$ cat src/rtl/vga_text_pkg.sv
// Shared definitions for the text-mode VRAM fetch path.
// Contents: geometry constants (COLS, ROWS, CELL_CLKS, ADDR_W, LINE_BYTES),
// slot indices within a cell period, the fetch state enum, the read-tag
// enum that labels each VRAM read with its issuer, and a helper that
// computes a text row's base byte address.
package vga_text_pkg;

    localparam int COLS       = 80;
    localparam int ROWS       = 30;
    localparam int CELL_CLKS  = 8;
    localparam int ADDR_W     = 13;
    localparam int LINE_BYTES = 2 * COLS;

    localparam int SLOT_W = $clog2(CELL_CLKS);
    localparam int COL_W  = 7;

    localparam logic [SLOT_W-1:0] SLOT_CHAR       = SLOT_W'(0);
    localparam logic [SLOT_W-1:0] SLOT_ATTR       = SLOT_W'(1);
    localparam logic [SLOT_W-1:0] SLOT_HOST_FIRST = SLOT_W'(2);
    localparam logic [SLOT_W-1:0] SLOT_LAST       = SLOT_W'(CELL_CLKS - 1);
    localparam logic [COL_W-1:0]  COL_LAST        = COL_W'(COLS - 1);
    localparam logic [4:0]        ROW_LIMIT       = 5'(ROWS);

    typedef enum logic {
        IDLE,
        FETCH
    } fetchState_t;

    typedef enum logic [1:0] {
        TAG_NONE,
        TAG_CHAR,
        TAG_ATTR,
        TAG_HOST
    } readTag_t;

    // Row base = row * 160 = row * 128 + row * 32, built from shifts so no
    // multiplier is inferred.
    function automatic logic [ADDR_W-1:0] rowBase(input logic [4:0] row);
        logic [ADDR_W-1:0] r;
        r = ADDR_W'(row);
        return (r << 7) + (r << 5);
    endfunction

endpackage

$ cat src/rtl/vram_fetch_if.sv
// Bus bundle between the VRAM fetch block and its surroundings.
// Carries the line-start request, the VRAM read port (address out, data
// back one clock later), the fetched cell outputs and the host read
// handshake.
//   slave  : the fetch block (drives readoutAddr, cell and host results)
//   master : the environment (drives lineStart/rowIndex, readoutData,
//            host requests)
interface vram_fetch_if;
    import vga_text_pkg::*;

    logic              lineStart;
    logic [4:0]        rowIndex;
    logic [ADDR_W-1:0] readoutAddr;
    logic [7:0]        readoutData;
    logic [7:0]        cellChar;
    logic [7:0]        cellAttr;
    logic [COL_W-1:0]  cellCol;
    logic              cellValid;
    logic              hostRdReq;
    logic [ADDR_W-1:0] hostRdAddr;
    logic              hostRdBusy;
    logic [7:0]        hostRdData;
    logic              hostRdValid;

    modport slave (
        input  lineStart, rowIndex, readoutData, hostRdReq, hostRdAddr,
        output readoutAddr, cellChar, cellAttr, cellCol, cellValid,
               hostRdBusy, hostRdData, hostRdValid
    );

    modport master (
        output lineStart, rowIndex, readoutData, hostRdReq, hostRdAddr,
        input  readoutAddr, cellChar, cellAttr, cellCol, cellValid,
               hostRdBusy, hostRdData, hostRdValid
    );

endinterface

$ cat src/rtl/vram_rd_arb.sv
// Read-port arbiter for the single VRAM read port.
// Chooses what is presented on readoutAddr each cycle (cell fetch slots win,
// host reads take any cycle left free), holds the last address when nothing
// is issued, and tags every issued read so the returning byte one clock
// later can be routed to its owner.
// Ports:
//   clk, rst     clock, async active-high reset
//   fetchTag     TAG_CHAR/TAG_ATTR when the sequencer owns this cycle
//   fetchAddr    address for the fetch read
//   hostWant     a latched host read is waiting to be issued
//   hostAddr     latched host read address
//   flush        drop cell-fetch tags (row restart); host tags survive
//   readoutAddr  VRAM read address
//   hostGrant    host read is issued this cycle
//   retTag       owner of the byte on readoutData this cycle
module vram_rd_arb
    import vga_text_pkg::*;
(
    input  logic              clk,
    input  logic              rst,
    input  readTag_t          fetchTag,
    input  logic [ADDR_W-1:0] fetchAddr,
    input  logic              hostWant,
    input  logic [ADDR_W-1:0] hostAddr,
    input  logic              flush,
    output logic [ADDR_W-1:0] readoutAddr,
    output logic              hostGrant,
    output readTag_t          retTag
);

    readTag_t          issueTag;
    logic [ADDR_W-1:0] lastAddr;

    // NOTE: every signal driven here gets a default before any branch, so
    // no path leaves it unassigned and no latch is inferred.
    always_comb begin
        issueTag    = TAG_NONE;
        readoutAddr = lastAddr;
        hostGrant   = 1'b0;
        if (fetchTag != TAG_NONE) begin
            issueTag    = fetchTag;
            readoutAddr = fetchAddr;
        end else if (hostWant) begin
            issueTag    = TAG_HOST;
            readoutAddr = hostAddr;
            hostGrant   = 1'b1;
        end
    end

    // NOTE: state registers use non-blocking assignments so every flop
    // samples the pre-edge values, independent of statement order.
    always_ff @(posedge clk or posedge rst) begin
        if (rst) begin
            lastAddr <= '0;
            retTag   <= TAG_NONE;
        end else begin
            lastAddr <= readoutAddr;
            // A row restart discards the partial cell's returning bytes, but
            // a host read already on the port still gets its data.
            if (flush && issueTag != TAG_HOST) begin
                retTag <= TAG_NONE;
            end else begin
                retTag <= issueTag;
            end
        end
    end

endmodule

$ cat src/rtl/vram_fetch.sv
// Display-side VRAM reader for 80x30 text mode.
// On lineStart it walks the 80 cells of the requested row, one cell every
// CELL_CLKS clocks: char address in slot 0, attr address in slot 1, the
// cell is presented with a one-cycle cellValid in slot 3. Slots 2..7, and
// every idle cycle, are available to a single outstanding host read.
// Ports:
//   clk, rst  clock, async active-high reset
//   bus       vram_fetch_if.slave: lineStart/rowIndex, readoutAddr/Data,
//             cellChar/cellAttr/cellCol/cellValid, host read handshake
module vram_fetch
    import vga_text_pkg::*;
(
    input  logic           clk,
    input  logic           rst,
    vram_fetch_if.slave    bus
);

    fetchState_t       state, stateNext;
    logic [SLOT_W-1:0] slot, slotNext;
    logic [COL_W-1:0]  col, colNext;
    logic [ADDR_W-1:0] base, baseNext;
    logic [ADDR_W-1:0] cellAddr;
    logic              lineOk;

    readTag_t          fetchTag;
    logic [ADDR_W-1:0] fetchAddr;
    logic              hostGrant;
    readTag_t          retTag;

    logic [7:0]        charHold;
    logic [7:0]        cellCharQ, cellAttrQ;
    logic [COL_W-1:0]  cellColQ;
    logic              cellValidQ;
    logic              hostBusy, hostIssued;
    logic [ADDR_W-1:0] hostAddrQ;
    logic [7:0]        hostRdDataQ;
    logic              hostRdValidQ;

    assign lineOk   = bus.lineStart && (bus.rowIndex < ROW_LIMIT);
    assign cellAddr = base + {{(ADDR_W-COL_W-1){1'b0}}, col, 1'b0};

    always_comb begin
        stateNext = state;
        slotNext  = slot;
        colNext   = col;
        baseNext  = base;
        fetchTag  = TAG_NONE;
        fetchAddr = cellAddr;
        if (state == FETCH) begin
            if (slot == SLOT_CHAR) begin
                fetchTag = TAG_CHAR;
            end else if (slot == SLOT_ATTR) begin
                fetchTag  = TAG_ATTR;
                fetchAddr = cellAddr + ADDR_W'(1);
            end
            if (slot == SLOT_LAST) begin
                slotNext = '0;
                if (col == COL_LAST) begin
                    stateNext = IDLE;
                    colNext   = '0;
                end else begin
                    colNext = col + 1'b1;
                end
            end else begin
                slotNext = slot + 1'b1;
            end
        end
        // A valid lineStart restarts from any state; rows past the screen
        // are ignored and the current walk carries on.
        if (lineOk) begin
            stateNext = FETCH;
            slotNext  = '0;
            colNext   = '0;
            baseNext  = rowBase(bus.rowIndex);
        end
    end

    always_ff @(posedge clk or posedge rst) begin
        if (rst) begin
            state <= IDLE;
            slot  <= '0;
            col   <= '0;
            base  <= '0;
        end else begin
            state <= stateNext;
            slot  <= slotNext;
            col   <= colNext;
            base  <= baseNext;
        end
    end

    vram_rd_arb arb (
        .clk         (clk),
        .rst         (rst),
        .fetchTag    (fetchTag),
        .fetchAddr   (fetchAddr),
        .hostWant    (hostBusy && !hostIssued),
        .hostAddr    (hostAddrQ),
        .flush       (lineOk),
        .readoutAddr (bus.readoutAddr),
        .hostGrant   (hostGrant),
        .retTag      (retTag)
    );

    always_ff @(posedge clk or posedge rst) begin
        if (rst) begin
            charHold     <= '0;
            cellCharQ    <= '0;
            cellAttrQ    <= '0;
            cellColQ     <= '0;
            cellValidQ   <= 1'b0;
            hostBusy     <= 1'b0;
            hostIssued   <= 1'b0;
            hostAddrQ    <= '0;
            hostRdDataQ  <= '0;
            hostRdValidQ <= 1'b0;
        end else begin
            cellValidQ   <= 1'b0;
            hostRdValidQ <= 1'b0;

            if (retTag == TAG_CHAR) begin
                charHold <= bus.readoutData;
            end
            // The attr byte completes the cell; a restart in this same cycle
            // abandons it. col still names this cell until slot 7 ends.
            if (retTag == TAG_ATTR && !lineOk) begin
                cellCharQ  <= charHold;
                cellAttrQ  <= bus.readoutData;
                cellColQ   <= col;
                cellValidQ <= 1'b1;
            end

            if (hostGrant) begin
                hostIssued <= 1'b1;
            end
            if (retTag == TAG_HOST) begin
                hostRdDataQ  <= bus.readoutData;
                hostRdValidQ <= 1'b1;
                hostBusy     <= 1'b0;
                hostIssued   <= 1'b0;
            end
            if (bus.hostRdReq && !hostBusy) begin
                hostBusy  <= 1'b1;
                hostAddrQ <= bus.hostRdAddr;
            end
        end
    end

    assign bus.cellChar    = cellCharQ;
    assign bus.cellAttr    = cellAttrQ;
    assign bus.cellCol     = cellColQ;
    assign bus.cellValid   = cellValidQ;
    assign bus.hostRdBusy  = hostBusy;
    assign bus.hostRdData  = hostRdDataQ;
    assign bus.hostRdValid = hostRdValidQ;

endmodule

$ cat src/flat_wrapper.sv
// flat-port wrapper written by rule: the top's interface ports become plain ports
module vram_fetch_flat import vga_text_pkg::*;
  (clk, rst, bus_lineStart, bus_rowIndex, bus_readoutData, bus_hostRdReq, bus_hostRdAddr, bus_readoutAddr, bus_cellChar, bus_cellAttr, bus_cellCol, bus_cellValid, bus_hostRdBusy, bus_hostRdData, bus_hostRdValid);
  vram_fetch_if bus_i ();
  input  logic clk;
  input  logic rst;
  input wire logic [$bits(bus_i.lineStart)-1:0] bus_lineStart;
  input wire logic [$bits(bus_i.rowIndex)-1:0] bus_rowIndex;
  input wire logic [$bits(bus_i.readoutData)-1:0] bus_readoutData;
  input wire logic [$bits(bus_i.hostRdReq)-1:0] bus_hostRdReq;
  input wire logic [$bits(bus_i.hostRdAddr)-1:0] bus_hostRdAddr;
  output wire logic [$bits(bus_i.readoutAddr)-1:0] bus_readoutAddr;
  output wire logic [$bits(bus_i.cellChar)-1:0] bus_cellChar;
  output wire logic [$bits(bus_i.cellAttr)-1:0] bus_cellAttr;
  output wire logic [$bits(bus_i.cellCol)-1:0] bus_cellCol;
  output wire logic [$bits(bus_i.cellValid)-1:0] bus_cellValid;
  output wire logic [$bits(bus_i.hostRdBusy)-1:0] bus_hostRdBusy;
  output wire logic [$bits(bus_i.hostRdData)-1:0] bus_hostRdData;
  output wire logic [$bits(bus_i.hostRdValid)-1:0] bus_hostRdValid;
  assign bus_i.lineStart = bus_lineStart;
  assign bus_i.rowIndex = bus_rowIndex;
  assign bus_i.readoutData = bus_readoutData;
  assign bus_i.hostRdReq = bus_hostRdReq;
  assign bus_i.hostRdAddr = bus_hostRdAddr;
  assign bus_readoutAddr = bus_i.readoutAddr;
  assign bus_cellChar = bus_i.cellChar;
  assign bus_cellAttr = bus_i.cellAttr;
  assign bus_cellCol = bus_i.cellCol;
  assign bus_cellValid = bus_i.cellValid;
  assign bus_hostRdBusy = bus_i.hostRdBusy;
  assign bus_hostRdData = bus_i.hostRdData;
  assign bus_hostRdValid = bus_i.hostRdValid;
  vram_fetch u_core (.clk(clk), .rst(rst), .bus(bus_i));
endmodule
$ cat config.mk
export PLATFORM = ihp-sg13g2
export DESIGN_NAME = vram_fetch_flat
export DESIGN_NICKNAME = d
export VERILOG_FILES = /design/src/rtl/vga_text_pkg.sv /design/src/rtl/vram_fetch_if.sv /design/src/rtl/vram_rd_arb.sv /design/src/rtl/vram_fetch.sv /design/src/flat_wrapper.sv
export SDC_FILE = /design/constraint.sdc
export NUM_CORES = 1
export LEC_CHECK = 0
export BUFFER_PORTS_ARGS = -buffer_cell sg13g2_buf_1
export CAP_MARGIN = 20
export CELL_PAD_IN_SITES_DETAIL_PLACEMENT = 1
export CELL_PAD_IN_SITES_GLOBAL_PLACEMENT = 1
export CORE_MARGIN = 17
export CORE_UTILIZATION = 46
export CTS_CLUSTER_DIAMETER = 200
export CTS_CLUSTER_SIZE = 5
export DETAILED_ROUTE_END_ITERATION = 12
export GPL_TIMING_DRIVEN = 0
export PLACE_DENSITY_LB_ADDON = 0.1
export SLEW_MARGIN = 10
export SYNTH_ARGS = -nofsm -noshare
export SYNTH_HDL_FRONTEND = slang
export SYNTH_SLANG_ARGS = --single-unit
$ cat constraint.sdc
create_clock -name clk -period 2.8 [get_ports clk]
set_input_delay 0.56 -clock clk [delete_from_list [all_inputs] [get_ports clk]]
set_output_delay 0.56 -clock clk [all_outputs]
set_load 0.02 [all_outputs]
==> out/qor.txt <==
run status: finished, violations left
violations in the final reports: max-fanout violations
Synth Area per Inst: 22.5 um2
DR iter-0 viols: 182
final setup vio count: 0
Worst Setup EP: bus_readoutAddr[5]
Worst Setup Slack post-DPL: 0.620 ns
shortest clock period the worst path allows after layout: 2.31 ns
Clk Latency, worst-skew pair: 0.34 ns
maximum net fanout on the critical path: 8
number of antenna violations at the first check in global routing: 0
Vert. Die Dim: 159 um
cells after synthesis: 322
Reg-to-Reg Start: u_core.state
number of cells on the worst reg-to-reg path: 6
overall die width: 159 um
cell count after placement: 424
number of synthesis warnings: 1
maximum capacitance violations: 0
syn_nets: 352
sort of element at the end of the critical path: output port
number of nets in the layout: 473
transition time at the pin with the least slew margin: 0.320 ns
number of max-fanout violations in the final report: 1
fraction of the yosys area taken by sequential cells: 0.610
number of resized instances in the post-cts repair step: 0
clock tree root driver cell: sg13g2_buf_4
post-layout worst setup margin: 0.489 ns
routed wire length: 13.6 mm
flop-to-flop setup slack: 1.39 ns
setup repair after global routing missed its margin: no
Non-Filler Instances: 447
clock tree from TritonCTS: done
min-delay worst type: reg -> reg
Worst Setup Start Kind: register
largest vdd supply drop: 5.22 mV
number of buffers created by CTS: 17
post-synth cell types: 26
worst setup path startpoint: u_core.state
area of placed instances: 7970 um2
remaining design rule violation count: 0
weighted congestion reported at the end of routability-driven placement: 0.519
relative area change from synthesis to final layout: 16.1%
final cycle utilization of the critical path: 0.825
power density cells: 478 nW/um2
final clock skew: 0.00647 ns
Finished Cell Area: 8400 um2
Die Footprint: 25400 um2
count of nets left with antenna violations after detail routing: 0
count of clock tree sinks: 90
endpoint arrival time on the critical path: 1.75 ns
number of global-route vias before repair: 2964
GRT Residual Overflow: 0
Port-buffer cells: 73
Slew Viols, Final: 0
clock-pin slew on the worst setup and hold paths: 0.04 ns
vias after detailed routing: 2753
Primary FF master, synth: sg13g2_dfrbpq_1
Final Power: 4010 uW
fraction of layout instances using a drive strength above 1: 0.0559
area of the placeable core: 15100 um2
via density per instance: 6.16
register bit total from synthesis: 90
post-detail-place hpwl: 10.8 mm
Max-Slew Margin vs Limit: 0.872
Well-Tap Cells: 0
I/O pin count: 77
initial core utilization: 0.479
number of inserted diodes: 0
fillers: 940
Critical R2R Capture: u_core.arb.lastAddr[6]
largest net degree at the start of global routing: 17
required time at the worst-slack endpoint: 2.24 ns
final routed wire length divided by cell count: 30.4 um
P_leak: 0.431 uW
hold-fix buffer count after cts: 0
Worst Hold Slack: 0.300 ns
Longest Clk Path Bufs: 2
count of buffers added by post-CTS timing repair for setup: 0
global router's overall resource usage: 0.0759
category of the most critical setup path: reg -> out
length of the first detailed-routing pass in iterations: 5
wire length of the first global-routing pass: 21.4 mm
Placement Rows: 32
synthesized area: 7230 um2
Achievable Freq: 433 MHz
H-tree levels: 4
most common cell after layout, fill and taps aside: sg13g2_buf_1
Final Hold Fails: 0
most frequent cells in the layout: sg13g2_buf_1, sg13g2_dfrbpq_1, sg13g2_mux2_1, sg13g2_nor2_1, sg13g2_inv_1
-- metal layers --
metal / global-route usage / share of wire / routed length, um
Metal2: 0.207 / 0.56 / 7570
Metal4: 0 / 0.016 / 212
Metal5: 0 / 0 / 0
Metal3: 0.109 / 0.43 / 5800
-- flip-flops by register name, summed over array words and instances (netlist names) --
| signal | count |
|---|---|
| u_core.arb.retTag | 2 |
| u_core.bus.cellAttr | 8 |
| u_core.bus.cellChar | 8 |
| u_core.base | 8 |
| u_core.charHold | 8 |
| u_core.bus.hostRdData | 8 |
| u_core.col | 7 |
| u_core.hostIssued | 1 |
| u_core.state | 1 |
| u_core.bus.cellCol | 7 |
| u_core.bus.cellValid | 1 |
| u_core.slot | 3 |
| u_core.hostAddrQ | 13 |
| u_core.bus.hostRdBusy | 1 |
| u_core.arb.lastAddr | 13 |
| u_core.bus.hostRdValid | 1 |
-- cell type report --
cell class                 instances  area [um2]  area share
buffer                            14         169      0.0201
clock buffer                      17         392      0.0467
clock inverter                     6        32.7     0.00389
inverter                          15        81.6     0.00973
multi-input combinational        203        2570       0.306
sequential                        90        4410       0.525
timing repair buffer             102         740      0.0882
-- cell usage after synthesis (6+ instances only) --
cell type / instances / area [um2]
sg13g2_dfrbpq_1: 90 / 4410
sg13g2_mux2_1: 70 / 1270
sg13g2_nor2_1: 24 / 174
sg13g2_a21oi_1: 17 / 154
sg13g2_o21ai_1: 17 / 154
sg13g2_inv_1: 15 / 81.6
sg13g2_nand2_1: 14 / 102
sg13g2_xnor2_1: 14 / 203
sg13g2_buf_1: 9 / 65.3
sg13g2_nor3_1: 7 / 63.5
sg13g2_nand3_1: 6 / 54.4
-- worst min path at each step --
stage | startpoint | to | cells after the start
6_report | u_core.base[8] | u_core.base[8] | 2
5_1_grt | u_core.base[8] | u_core.base[8] | 2
4_1_cts | u_core.base[8] | u_core.base[8] | 2
3_5_place_dp | u_core.base[8] | u_core.base[8] | 2
3_3_place_gp | u_core.hostIssued | u_core.hostIssued | 2
2_1_floorplan | u_core.hostIssued | u_core.hostIssued | 2
-- where the power goes --
part	internal [uW]	total [uW]	switching, uW
Sequential	2290	2430	133
Combinational	411	827	417
Clock	437	759	322
Total	3140	4010	871
-- critical path, cell delays in order (launching register included) --
cell and delay [ns]:
sg13g2_dfrbpq_1 0.22, sg13g2_inv_1 0.07, sg13g2_nor3_2 0.13, sg13g2_buf_1 0.24
sg13g2_buf_1 0.17, sg13g2_buf_1 0.23, sg13g2_nor2_1 0.09, sg13g2_a21oi_1 0.11
sg13g2_buf_1 0.15
-- per-stage QoR --
stage | setup TNS, ns | utilization
after detailed placement | 0 | 0.528
final | 0 | 0.556
after CTS | 0 | 0.556
after floorplan | 0 | -
after global routing | 0 | 0.556
after global placement | -13.97 | 0.514
-- cell families after synthesis --
logic type | count (synthesis) | share of synthesized area
and+or+nand+nor | 71 | 0.0833
buffers and inverters | 29 | 0.0346
DFF | 90 | 0.610
AOI/OAI and AO/OA | 43 | 0.0585
muxes | 70 | 0.176
xor gates and xnor gates | 19 | 0.0381
Power figures use the tool's default switching activity.
